File: config.mk
export PLATFORM = ihp-sg13g2
export DESIGN_NAME = count_monitor_flat
export DESIGN_NICKNAME = d
export VERILOG_FILES = /design/src/rtl/count_monitor_if.sv /design/src/rtl/count_monitor.sv /design/src/flat_wrapper.sv
export SDC_FILE = /design/constraint.sdc
export NUM_CORES = 1
export LEC_CHECK = 0
export ABC_AREA = 0
export ABC_CLOCK_PERIOD_IN_PS = 3950
export BUFFER_PORTS_ARGS = -buffer_cell sg13g2_buf_2
export CAP_MARGIN = 20
export CORE_ASPECT_RATIO = 1.2
export CORE_MARGIN = 25
export CORE_UTILIZATION = 60
export CTS_BUF_LIST = sg13g2_buf_8 sg13g2_buf_16
export DETAILED_ROUTE_END_ITERATION = 16
export PLACE_DENSITY = 0.85
export SYNTH_ARGS = -nofsm -noshare
export SYNTH_HDL_FRONTEND = slang
export SYNTH_SLANG_ARGS = --single-unit
File: constraint.sdc
create_clock -name clk -period 3.95 [get_ports clk]
set_input_delay 0.395 -clock clk [delete_from_list [all_inputs] [get_ports clk]]
set_output_delay 0.395 -clock clk [all_outputs]
set_load 0.01 [all_outputs]
File: src/rtl/count_monitor_if.sv
// count_monitor_if: groups the monitored count bus and the monitor's status outputs.
// Ports: en/clr/count flow from the counter side to the monitor; locked/tc/err/err_cnt/wrap_cnt flow back.
// master drives the sample inputs and observes status; slave is the monitor itself.
interface count_monitor_if #(
  parameter int WIDTH = 3
);
  logic             en;
  logic             clr;
  logic [WIDTH-1:0] count;
  logic             locked;
  logic             tc;
  logic             err;
  logic [7:0]       err_cnt;
  logic [7:0]       wrap_cnt;

  modport master (
    output en, clr, count,
    input  locked, tc, err, err_cnt, wrap_cnt
  );

  modport slave (
    input  en, clr, count,
    output locked, tc, err, err_cnt, wrap_cnt
  );
endinterface

File: src/rtl/count_monitor.sv
// count_monitor: locks onto a +1 mod 2^WIDTH count sequence, then flags illegal transitions.
// Latency: one cycle from the sampled count to every registered output.
// Backpressure: none; a sample is taken on every cycle with en=1, all state holds when en=0.
//
// Ports: clk, rst (async, active-low), mon (count_monitor_if.slave: en, clr, count in;
//        locked, tc, err, err_cnt, wrap_cnt out).
// Build option: define COUNT_MON_HOLD_EN to treat count == prev as a legal hold
//               (no progress, no error) instead of a mismatch.
module count_monitor #(
  parameter int WIDTH  = 3,
  parameter int LOCK_N = 4
) (
  input  logic             clk,
  input  logic             rst,
  count_monitor_if.slave   mon
);

  typedef enum logic [1:0] {
    IDLE  = 2'd0,
    LOCK  = 2'd1,
    TRACK = 2'd2
  } state_t;

  state_t           state, state_n;
  logic [WIDTH-1:0] prev,  prev_n;
  logic [3:0]       good,  good_n;
  logic             tc_n;
  logic             err_ev;
  logic             wrap_ev;

  logic [WIDTH-1:0] prev_inc;
  logic             legal;
  logic             hold;
  logic             lock_hit;

  assign prev_inc = prev + WIDTH'(1);
  assign legal    = (mon.count == prev_inc);

`ifdef COUNT_MON_HOLD_EN
  assign hold = (mon.count == prev);
`else
  assign hold = 1'b0;
`endif

  // Widen before the increment so LOCK_N = 15 compares cleanly.
  assign lock_hit = (({1'b0, good} + 5'd1) == 5'(LOCK_N));

  // Next-state and event decode.
  always_comb begin
    state_n = state;
    prev_n  = prev;
    good_n  = good;
    tc_n    = 1'b0;
    err_ev  = 1'b0;
    wrap_ev = 1'b0;

    if (mon.en) begin
      // Always resynchronise to the sampled value, including after a mismatch.
      prev_n = mon.count;
      unique case (state)
        IDLE: begin
          good_n  = 4'd0;
          state_n = LOCK;
        end
        LOCK: begin
          // A max->0 wrap here only advances good; tc is reserved for TRACK.
          if (legal) begin
            good_n = good + 4'd1;
            if (lock_hit) begin
              state_n = TRACK;
            end
          end else if (!hold) begin
            good_n = 4'd0;
          end
        end
        TRACK: begin
          if (legal) begin
            if (prev == {WIDTH{1'b1}}) begin
              tc_n    = 1'b1;
              wrap_ev = 1'b1;
            end
          end else if (!hold) begin
            err_ev  = 1'b1;
            good_n  = 4'd0;
            state_n = LOCK;
          end
        end
        default: begin
          state_n = IDLE;
        end
      endcase
    end
  end

  // FSM, sample history and the tc / locked output registers.
  always_ff @(posedge clk or negedge rst) begin
    if (!rst) begin
      state      <= IDLE;
      prev       <= '0;
      good       <= 4'd0;
      mon.tc     <= 1'b0;
      mon.locked <= 1'b0;
    end else begin
      state      <= state_n;
      prev       <= prev_n;
      good       <= good_n;
      mon.tc     <= tc_n;
      mon.locked <= (state_n == TRACK);
    end
  end

  // Status tallies. clr wins over a same-cycle event, so that event is dropped.
  always_ff @(posedge clk or negedge rst) begin
    if (!rst) begin
      mon.err      <= 1'b0;
      mon.err_cnt  <= 8'd0;
      mon.wrap_cnt <= 8'd0;
    end else if (mon.clr) begin
      mon.err      <= 1'b0;
      mon.err_cnt  <= 8'd0;
      mon.wrap_cnt <= 8'd0;
    end else begin
      if (err_ev) begin
        mon.err <= 1'b1;
        if (mon.err_cnt != 8'hFF) begin
          mon.err_cnt <= mon.err_cnt + 8'd1;
        end
      end
      if (wrap_ev && (mon.wrap_cnt != 8'hFF)) begin
        mon.wrap_cnt <= mon.wrap_cnt + 8'd1;
      end
    end
  end

endmodule

File: src/flat_wrapper.sv
// flat-port wrapper written by rule: the top's interface ports become plain ports
module count_monitor_flat 
#(
  parameter int WIDTH  = 3,
  parameter int LOCK_N = 4
)
  (clk, rst, mon_en, mon_clr, mon_count, mon_locked, mon_tc, mon_err, mon_err_cnt, mon_wrap_cnt);
  count_monitor_if #(.WIDTH(WIDTH)) mon_i ();
  input  logic clk;
  input  logic rst;
  input wire logic [$bits(mon_i.en)-1:0] mon_en;
  input wire logic [$bits(mon_i.clr)-1:0] mon_clr;
  input wire logic [$bits(mon_i.count)-1:0] mon_count;
  output wire logic [$bits(mon_i.locked)-1:0] mon_locked;
  output wire logic [$bits(mon_i.tc)-1:0] mon_tc;
  output wire logic [$bits(mon_i.err)-1:0] mon_err;
  output wire logic [$bits(mon_i.err_cnt)-1:0] mon_err_cnt;
  output wire logic [$bits(mon_i.wrap_cnt)-1:0] mon_wrap_cnt;
  assign mon_i.en = mon_en;
  assign mon_i.clr = mon_clr;
  assign mon_i.count = mon_count;
  assign mon_locked = mon_i.locked;
  assign mon_tc = mon_i.tc;
  assign mon_err = mon_i.err;
  assign mon_err_cnt = mon_i.err_cnt;
  assign mon_wrap_cnt = mon_i.wrap_cnt;
  count_monitor #(.WIDTH(WIDTH), .LOCK_N(LOCK_N)) u_core (.clk(clk), .rst(rst), .mon(mon_i));
endmodule
==> results of run 1 <==
==> cells in the mapped netlist, drive strengths merged <==
master	instances
a21o	3
a21oi	9
a221oi	2
a22oi	1
and2	5
and4	5
buf	8
dfrbpq	28
inv	11
mux2	12
nand2	8
nand3	9
nand3b	1
nand4	8
nor2	18
nor2b	14
nor3	5
nor4	11
o21ai	8
or2	1
or4	2
xnor2	3
xor2	1
==> through the flow <==
step / util / total power [uW] / worst slack, ns / hold slack (ns) / instance area [um2]
finish: 0.713 / 621 / 2.08 / 0.319 / 3200
global route: 0.713 / 644 / 1.96 / 0.340 / 3200
CTS: 0.713 / 624 / 2.10 / 0.324 / 3200
detailed placement: 0.687 / 468 / 1.94 / 0.316 / 3080
global placement: 0.687 / 464 / 2.07 / 0.296 / 3080
floorplan: - / 450 / 2.48 / 0.307 / 2850
==> worst min-delay path by stage <==
stage                                            start                                 end  slack [ns]
global route        u_core.mon.wrap_cnt[4]$_DFFE_PN0P_  u_core.mon.wrap_cnt[4]$_DFFE_PN0P_        0.34
detailed placement  u_core.mon.wrap_cnt[6]$_DFFE_PN0P_  u_core.mon.wrap_cnt[6]$_DFFE_PN0P_        0.32
CTS                 u_core.mon.wrap_cnt[6]$_DFFE_PN0P_  u_core.mon.wrap_cnt[6]$_DFFE_PN0P_        0.32
floorplan           u_core.mon.wrap_cnt[6]$_DFFE_PN0P_  u_core.mon.wrap_cnt[6]$_DFFE_PN0P_        0.31
finish              u_core.mon.wrap_cnt[4]$_DFFE_PN0P_  u_core.mon.wrap_cnt[4]$_DFFE_PN0P_        0.32
global placement    u_core.mon.wrap_cnt[6]$_DFFE_PN0P_  u_core.mon.wrap_cnt[6]$_DFFE_PN0P_        0.30
==> state kept, by name, indices dropped and copies added (netlist names) <==
name                 cells
u_core.mon.err_cnt       8
u_core.mon.wrap_cnt      8
u_core.good              4
u_core.prev              3
u_core.state             2
u_core.mon.err           1
u_core.mon.locked        1
u_core.mon.tc            1
==> per-layer routing <==
metal	share of wire	global-route usage	vias to the layer above
Metal2	0.55	0.157	644
Metal1	-	-	710
Metal5	0	0	-
Metal4	0.058	0	0
Metal3	0.39	0.0762	66
==> tightest hold or removal path, cell delays in order, from the launching register on <==
cell      delay [ns]
dfrbpq_1        0.19
a21oi_1         0.05
nor3_1          0.04
==> logic make-up (layout without fill, tap and decap cells) <==
logic type,Yosys count,count (layout),synth area share
AOI/OAI and AO/OA,23,23,0.0816
xor gates and xnor gates,4,4,0.0204
buffers and inverters,19,52,0.0472
DFF,28,28,0.482
muxes,12,12,0.0765
and+or+nand+nor,87,87,0.293
==> power by group <==
group	internal (uW)	switching, uW
combinational	18.7	34.8
sequential	400	12.4
clock	93.4	61.6
total	512	109
==> final cells by class <==
type                    instances  area [um2]  share of cell area
multi-input cells             126        1340               0.419
clock buffers                   5         118              0.0369
flip-flops and latches         28        1370               0.429
inverters                      11        59.9              0.0187
repair buffers                 36         307              0.0959
==> results.md, run 1 <==
- Status: finished clean
- Post-route insts no fill: 206
- Min-delay worst type: reg -> reg
- Final ANT Viol Nets: 0
- Worst IR Drop VDD: 3.83 mV
- Share of the synthesized area in the top cell type: 0.482
- Largest stage delay, worst path: a little over 0.4 ns
- Initial antenna violation count: 0
- Commonest non-fill, non-tap cell in the layout: dfrbpq_1
- Setup total negative slack: 0 ns
- Worst Tran Pin Value: roughly 0.45 ns
- Top cells by area, synth: dfrbpq_1 48%, mux2_1 7.6%, nor2_1 4.6%
- Reg2reg start: u_core.prev[1]$_DFFE_PN0P_
- Netlist cell types: 26
- Vias in the first global route: 1348
- CP Capture Type: flop
- Drt pass-1 iters: 4
- Setup crit end: u_core.mon.err_cnt[3]$_DFFE_PN0P_
- Die ar.: 14200 um2
- Syn_area_per_cell: 16.5 um2
- RSZ-0062 raised after global routing: false
- Number of setup buffers added after CTS: 0
- Rows: 19
- Final hold vios: 0
- Slowest CP cell: a221oi_1
- P per Cell Area: 194 nW/um2
- Metal2 wire length: ~2900 um
- Area Overhead vs Synth: 12.3%
- Largest fanout on the critical path: 8
- WL final: 5210 um
- Ant. Diodes: 0
- Fin crit share: 0.474
- Metal3 wire len: 2030 um
- Max_slew headroom: 0.820
- DIE WIDTH: 113 um
- Most frequent cells in the layout: 28 x dfrbpq_1, 25 x buf_2, 18 x nor2_1, 13 x nor2b_1, 12 x mux2_1
- Max cap viols: 0
- Worst EP arrival: 1.90 ns
- CP Class: in -> reg
- Vias per cell: ~6.9
- Die Y-Extent: ~130 um
- CTS sink cnt: 28
- # setup viols final: 0
- CP Launch Type: input pin
- Placed cells: 201
- Fraction of layout cells with a size suffix above 1: 0.155
- Hold-fix buffers, CTS: 0
- Vias post-DR: 1420
- Number of fill cells: ~210
- CP bufs+invs: 2
- Reg-to-reg slack, setup: 2.19 ns
- WP depth: 7
- Seq cells post-synth: 28
- Cell taking the most area after synthesis: dfrbpq_1
- Gate Count Post-Synth: 173
- Fin. max-slew vios: 0
- Worst Clk Skew: around 0.0026 ns
- CTS buffer count: 5
- Clock tree buffer depth: 2
- Starting Density: 0.635
- Leak: 0.0976 uW
- CTS resizes: 0
- Crit path launch: mon_count[1]
- Syn nets: between 150 and 200
- Cell chain of the critical path: buf_2 > xnor2_1 > a221oi_1 > nor2_1 > buf_1 > nor4_1 > mux2_1
- Detail Route Metal4 WL: approximately 300 um
- Tapcells: 0
- Root Buffer Master: buf_8
- Post-synthesis sequential area ratio: 0.482
- GP Congestion: 0.489
- Max frequency: 0.534 GHz
- First-iteration detailed-routing DRC count: 95
- # DRC: 0
- I/O Pins: 26
- H-tree lvl count: 2
- GRT Total Usage: 0.0560
- Global-route wire length before repair: around 8700 um
- Skew-Pair Late Insertion Delay: 0.15 ns
- Largest net degree at the start of global routing: 9
- Routed len/inst: 25.3 um
- Top Family by Delay on Critical Path: simple AND/OR/NAND/NOR gates
- Nets: between 200 and 250
- Dpl hpwl: 4160 um
- WP data required: 3.98 ns
- Area of the mapped netlist: 2850 um2
- Reg-to-Reg End: u_core.mon.err_cnt[3]$_DFFE_PN0P_
- Max-fanout violation count: 0
- Clock transition at the registers of the reported paths: 0.03 ns
- Core footprint: between 4000 and 5000 um2
- IO buf count: 25
- Global route overflow: 0
- Tmin final: 1.87 ns
- Synth Warn #: 1
- Worst R2R Path Depth: 6
- Hold path depth: 2
- CTS tree: built
No activity file was read; power rests on OpenSTA's default activity.
==> inputs of run 2 (changes only) <==
--- a/config.mk
+++ b/config.mk
@@ -6,15 +6,15 @@
 export NUM_CORES = 1
 export LEC_CHECK = 0
 export ABC_AREA = 0
-export ABC_CLOCK_PERIOD_IN_PS = 3950
+export ABC_CLOCK_PERIOD_IN_PS = 1680
 export BUFFER_PORTS_ARGS = -buffer_cell sg13g2_buf_2
 export CAP_MARGIN = 20
 export CORE_ASPECT_RATIO = 1.2
 export CORE_MARGIN = 25
-export CORE_UTILIZATION = 60
+export CORE_UTILIZATION = 51
 export CTS_BUF_LIST = sg13g2_buf_8 sg13g2_buf_16
 export DETAILED_ROUTE_END_ITERATION = 16
-export PLACE_DENSITY = 0.85
+export PLACE_DENSITY = 0.77
 export SYNTH_ARGS = -nofsm -noshare
 export SYNTH_HDL_FRONTEND = slang
 export SYNTH_SLANG_ARGS = --single-unit
==> constraint.sdc (replaced) <==
create_clock -name clk -period 1.68 [get_ports clk]
set_input_delay 0.168 -clock clk [delete_from_list [all_inputs] [get_ports clk]]
set_output_delay 0.168 -clock clk [all_outputs]
set_load 0.01 [all_outputs]
==> run 2 against run 1 <==
Via count down 7.5%. Sequential cell count unchanged. Sequential share of layout area down 0.29 points. Clock skew is 0.0012 ns lower. Register-to-register slack got worse by 2.0 ns. Sequential power grew 130%. Combinational power grew 140%. Clock power increased by 140%. Core utilization fell by 11 points. Routed wire length decreased by 2.6%. Non-clock buffer count up 3. Largest power group unchanged. Highest routed layer unchanged.
==> results.md, run 2 (synthesized netlist as in run 1, its figures left out) <==
- Status: finished clean
- GRT Metal2 Usage: 0.115
- Dpl hpwl: 4060 um
- CP Capture Type: flop
- Largest fanout on the critical path: 8
- Area Overhead vs Synth: 13.1%
- Vias post-DR: 1313
- P per Cell Area: 454 nW/um2
- Max frequency: 0.687 GHz
- Global-route wire length before repair: 7930 um
- Leak: 0.151 uW
- RSZ-0062 raised after global routing: false
- WP data required: ~1.7 ns
- # setup viols final: 0
- Combinational Power Share: 0.088
- GRT Total Usage: 0.0457
- IO buf count: 25
- Final ANT Viol Nets: 0
- Post-route insts no fill: between 200 and 250
- Max_slew headroom: 0.870
- CP Launch Type: flop
- Slowest CP cell: nor2_1
- Global route overflow: 0
- Tmin final: between 1 and 1.5 ns
- CTS tree: built
- Fraction of layout cells with a size suffix above 1: 0.153
- Top Family by Delay on Critical Path: simple AND/OR/NAND/NOR gates
- Commonest non-fill, non-tap cell in the layout: dfrbpq_1
- # DRC: 0
- CTS resizes: 0
- Switching Share: 0.174
- Cell Int Power: 1210 uW
- Fin crit share: 0.867
- Number of setup buffers added after CTS: 0
- Worst Tran Pin Value: between 0.3 and 0.4 ns
- Drt pass-1 iters: 4
- Min-delay worst type: in -> reg
- Worst IR Drop VDD: between 10 and 15 mV
- Power share of the sequential group: 0.663
- Vias per cell: 6.28
- Placed cells: around 200
- Largest net degree at the start of global routing: 9
- Global-route layer with the greatest usage: Metal2
- Top Registers: u_core.mon.err_cnt (8), u_core.mon.wrap_cnt (8), u_core.good (4)
- Final worst setup slack: 0.224 ns
- DIE WIDTH: 118 um
- Nets: 218
- Clk pwr share: 0.250
- Pre-CTS WS: 0.240 ns
- Worst Clk Skew: 0.00137 ns
- Clock tree buffer depth: 2
- Cell chain of the critical path: xnor2_1 > a221oi_1 > nor2_1 > buf_1 > buf_1 > nand4_1 > nand4_1
- Max-fanout violation count: 0
- Largest stage delay, worst path: 0.28 ns
- Tapcells: 0
- Hold-fix buffers, CTS: 0
- Starting Density: 0.530
- Setup total negative slack: 0 ns
- Skew-Pair Late Insertion Delay: between 0.1 and 0.15 ns
- Die ar.: 15600 um2
- Worst EP arrival: between 1 and 1.5 ns
- Root Buffer Master: buf_8
- CTS sink cnt: 28
- Clock transition at the registers of the reported paths: 0.03 ns
- Final hold vios: 0
- Most frequent cells in the layout: 28 x dfrbpq_1, 25 x buf_2, 18 x nor2_1, 14 x buf_1, 13 x nor2b_1
- Rows: 21
- First-iteration detailed-routing DRC count: about 150
- Metal3 usage: 0.0721
- GP Congestion: 0.505
- H-tree lvl count: 2
- Fin. max-slew vios: 0
- Initial antenna violation count: 0
- CP Class: reg -> reg
- Ant. Diodes: 0
- Vias in the first global route: 1348
- Psw: 254 uW
- Die Y-Extent: between 100 and 150 um
- CTS buffer count: 5
- WL final: 5070 um
- CP bufs+invs: 2
- I/O Pins: 26
- Metal4 usage: 0
- Core footprint: 5370 um2
- Routed len/inst: ~24 um
- Max cap viols: 0
==> run 2: cell types whose count changed in the layout (fill, tap and decap cells not counted), sizes merged <==
cell,before,now
buf,41,44
==> run 2: through the flow <==
step	hold slack [ns]	area (um2)	utilization	total power [uW]
floorplan	0.265	2850	-	1060
global placement	0.302	3100	0.577	1100
detailed placement	0.307	3100	0.577	1100
CTS	0.181	3220	0.599	1470
global route	0.193	3220	0.599	1520
finish	0.185	3220	0.599	1460
==> run 2: layout make-up <==
type | instances | area [um2]
Timing Repair Buffer | 39 | 328
Fill cell | 289 | 2150
Inverter | 11 | 59.9
Multi-Input combinational cell | 126 | 1340
Sequential cell | 28 | 1370
Clock buffer | 5 | 118
==> run 2: path summary, 6_finish.rpt <==
path | from | endpoint | slack (ns) | depth (start not counted)
max in group asynchronous | rst | u_core.mon.err_cnt[1]$_DFFE_PN0P_ | 0.98 | 3
min in group asynchronous | rst | u_core.prev[2]$_DFFE_PN0P_ | 0.21 | 1
worst min register to register | u_core.mon.wrap_cnt[6]$_DFFE_PN0P_ | u_core.mon.wrap_cnt[6]$_DFFE_PN0P_ | 0.31 | 2
worst max register to register | u_core.prev[1]$_DFFE_PN0P_ | u_core.good[2]$_DFFE_PN0P_ | 0.22 | 7
worst min-delay path | mon_clr | u_core.mon.err_cnt[7]$_DFFE_PN0P_ | 0.19 | 2
worst max-delay path | u_core.prev[1]$_DFFE_PN0P_ | u_core.good[2]$_DFFE_PN0P_ | 0.22 | 7
==> run 2: power groups by stage <==
stage	clock, uW	combinational, uW	sequential [uW]
final	365	128	969
after global routing	400	142	973
after floorplan	0	88.3	970
after CTS	375	127	968
after detailed placement	0	127	976
after global placement	0	122	975
==> run 2: worst register-to-register path, stage delays in order, from the launching register on <==
cell and delay, ns:
dfrbpq_1 0.21, xnor2_1 0.12, a221oi_1 0.12, nor2_1 0.28
buf_1 0.22, buf_1 0.18, nand4_1 0.14, nand4_1 0.07
==> run 2: per-layer routing <==
| layer | wire (um) | part of all wire | vias up |
|---|---|---|---|
| Metal1 | - | - | 715 |
| Metal2 | 2810 | 0.55 | 585 |
| Metal3 | 2180 | 0.43 | 13 |
| Metal4 | 79 | 0.016 | 0 |
| Metal5 | 0 | 0 | - |
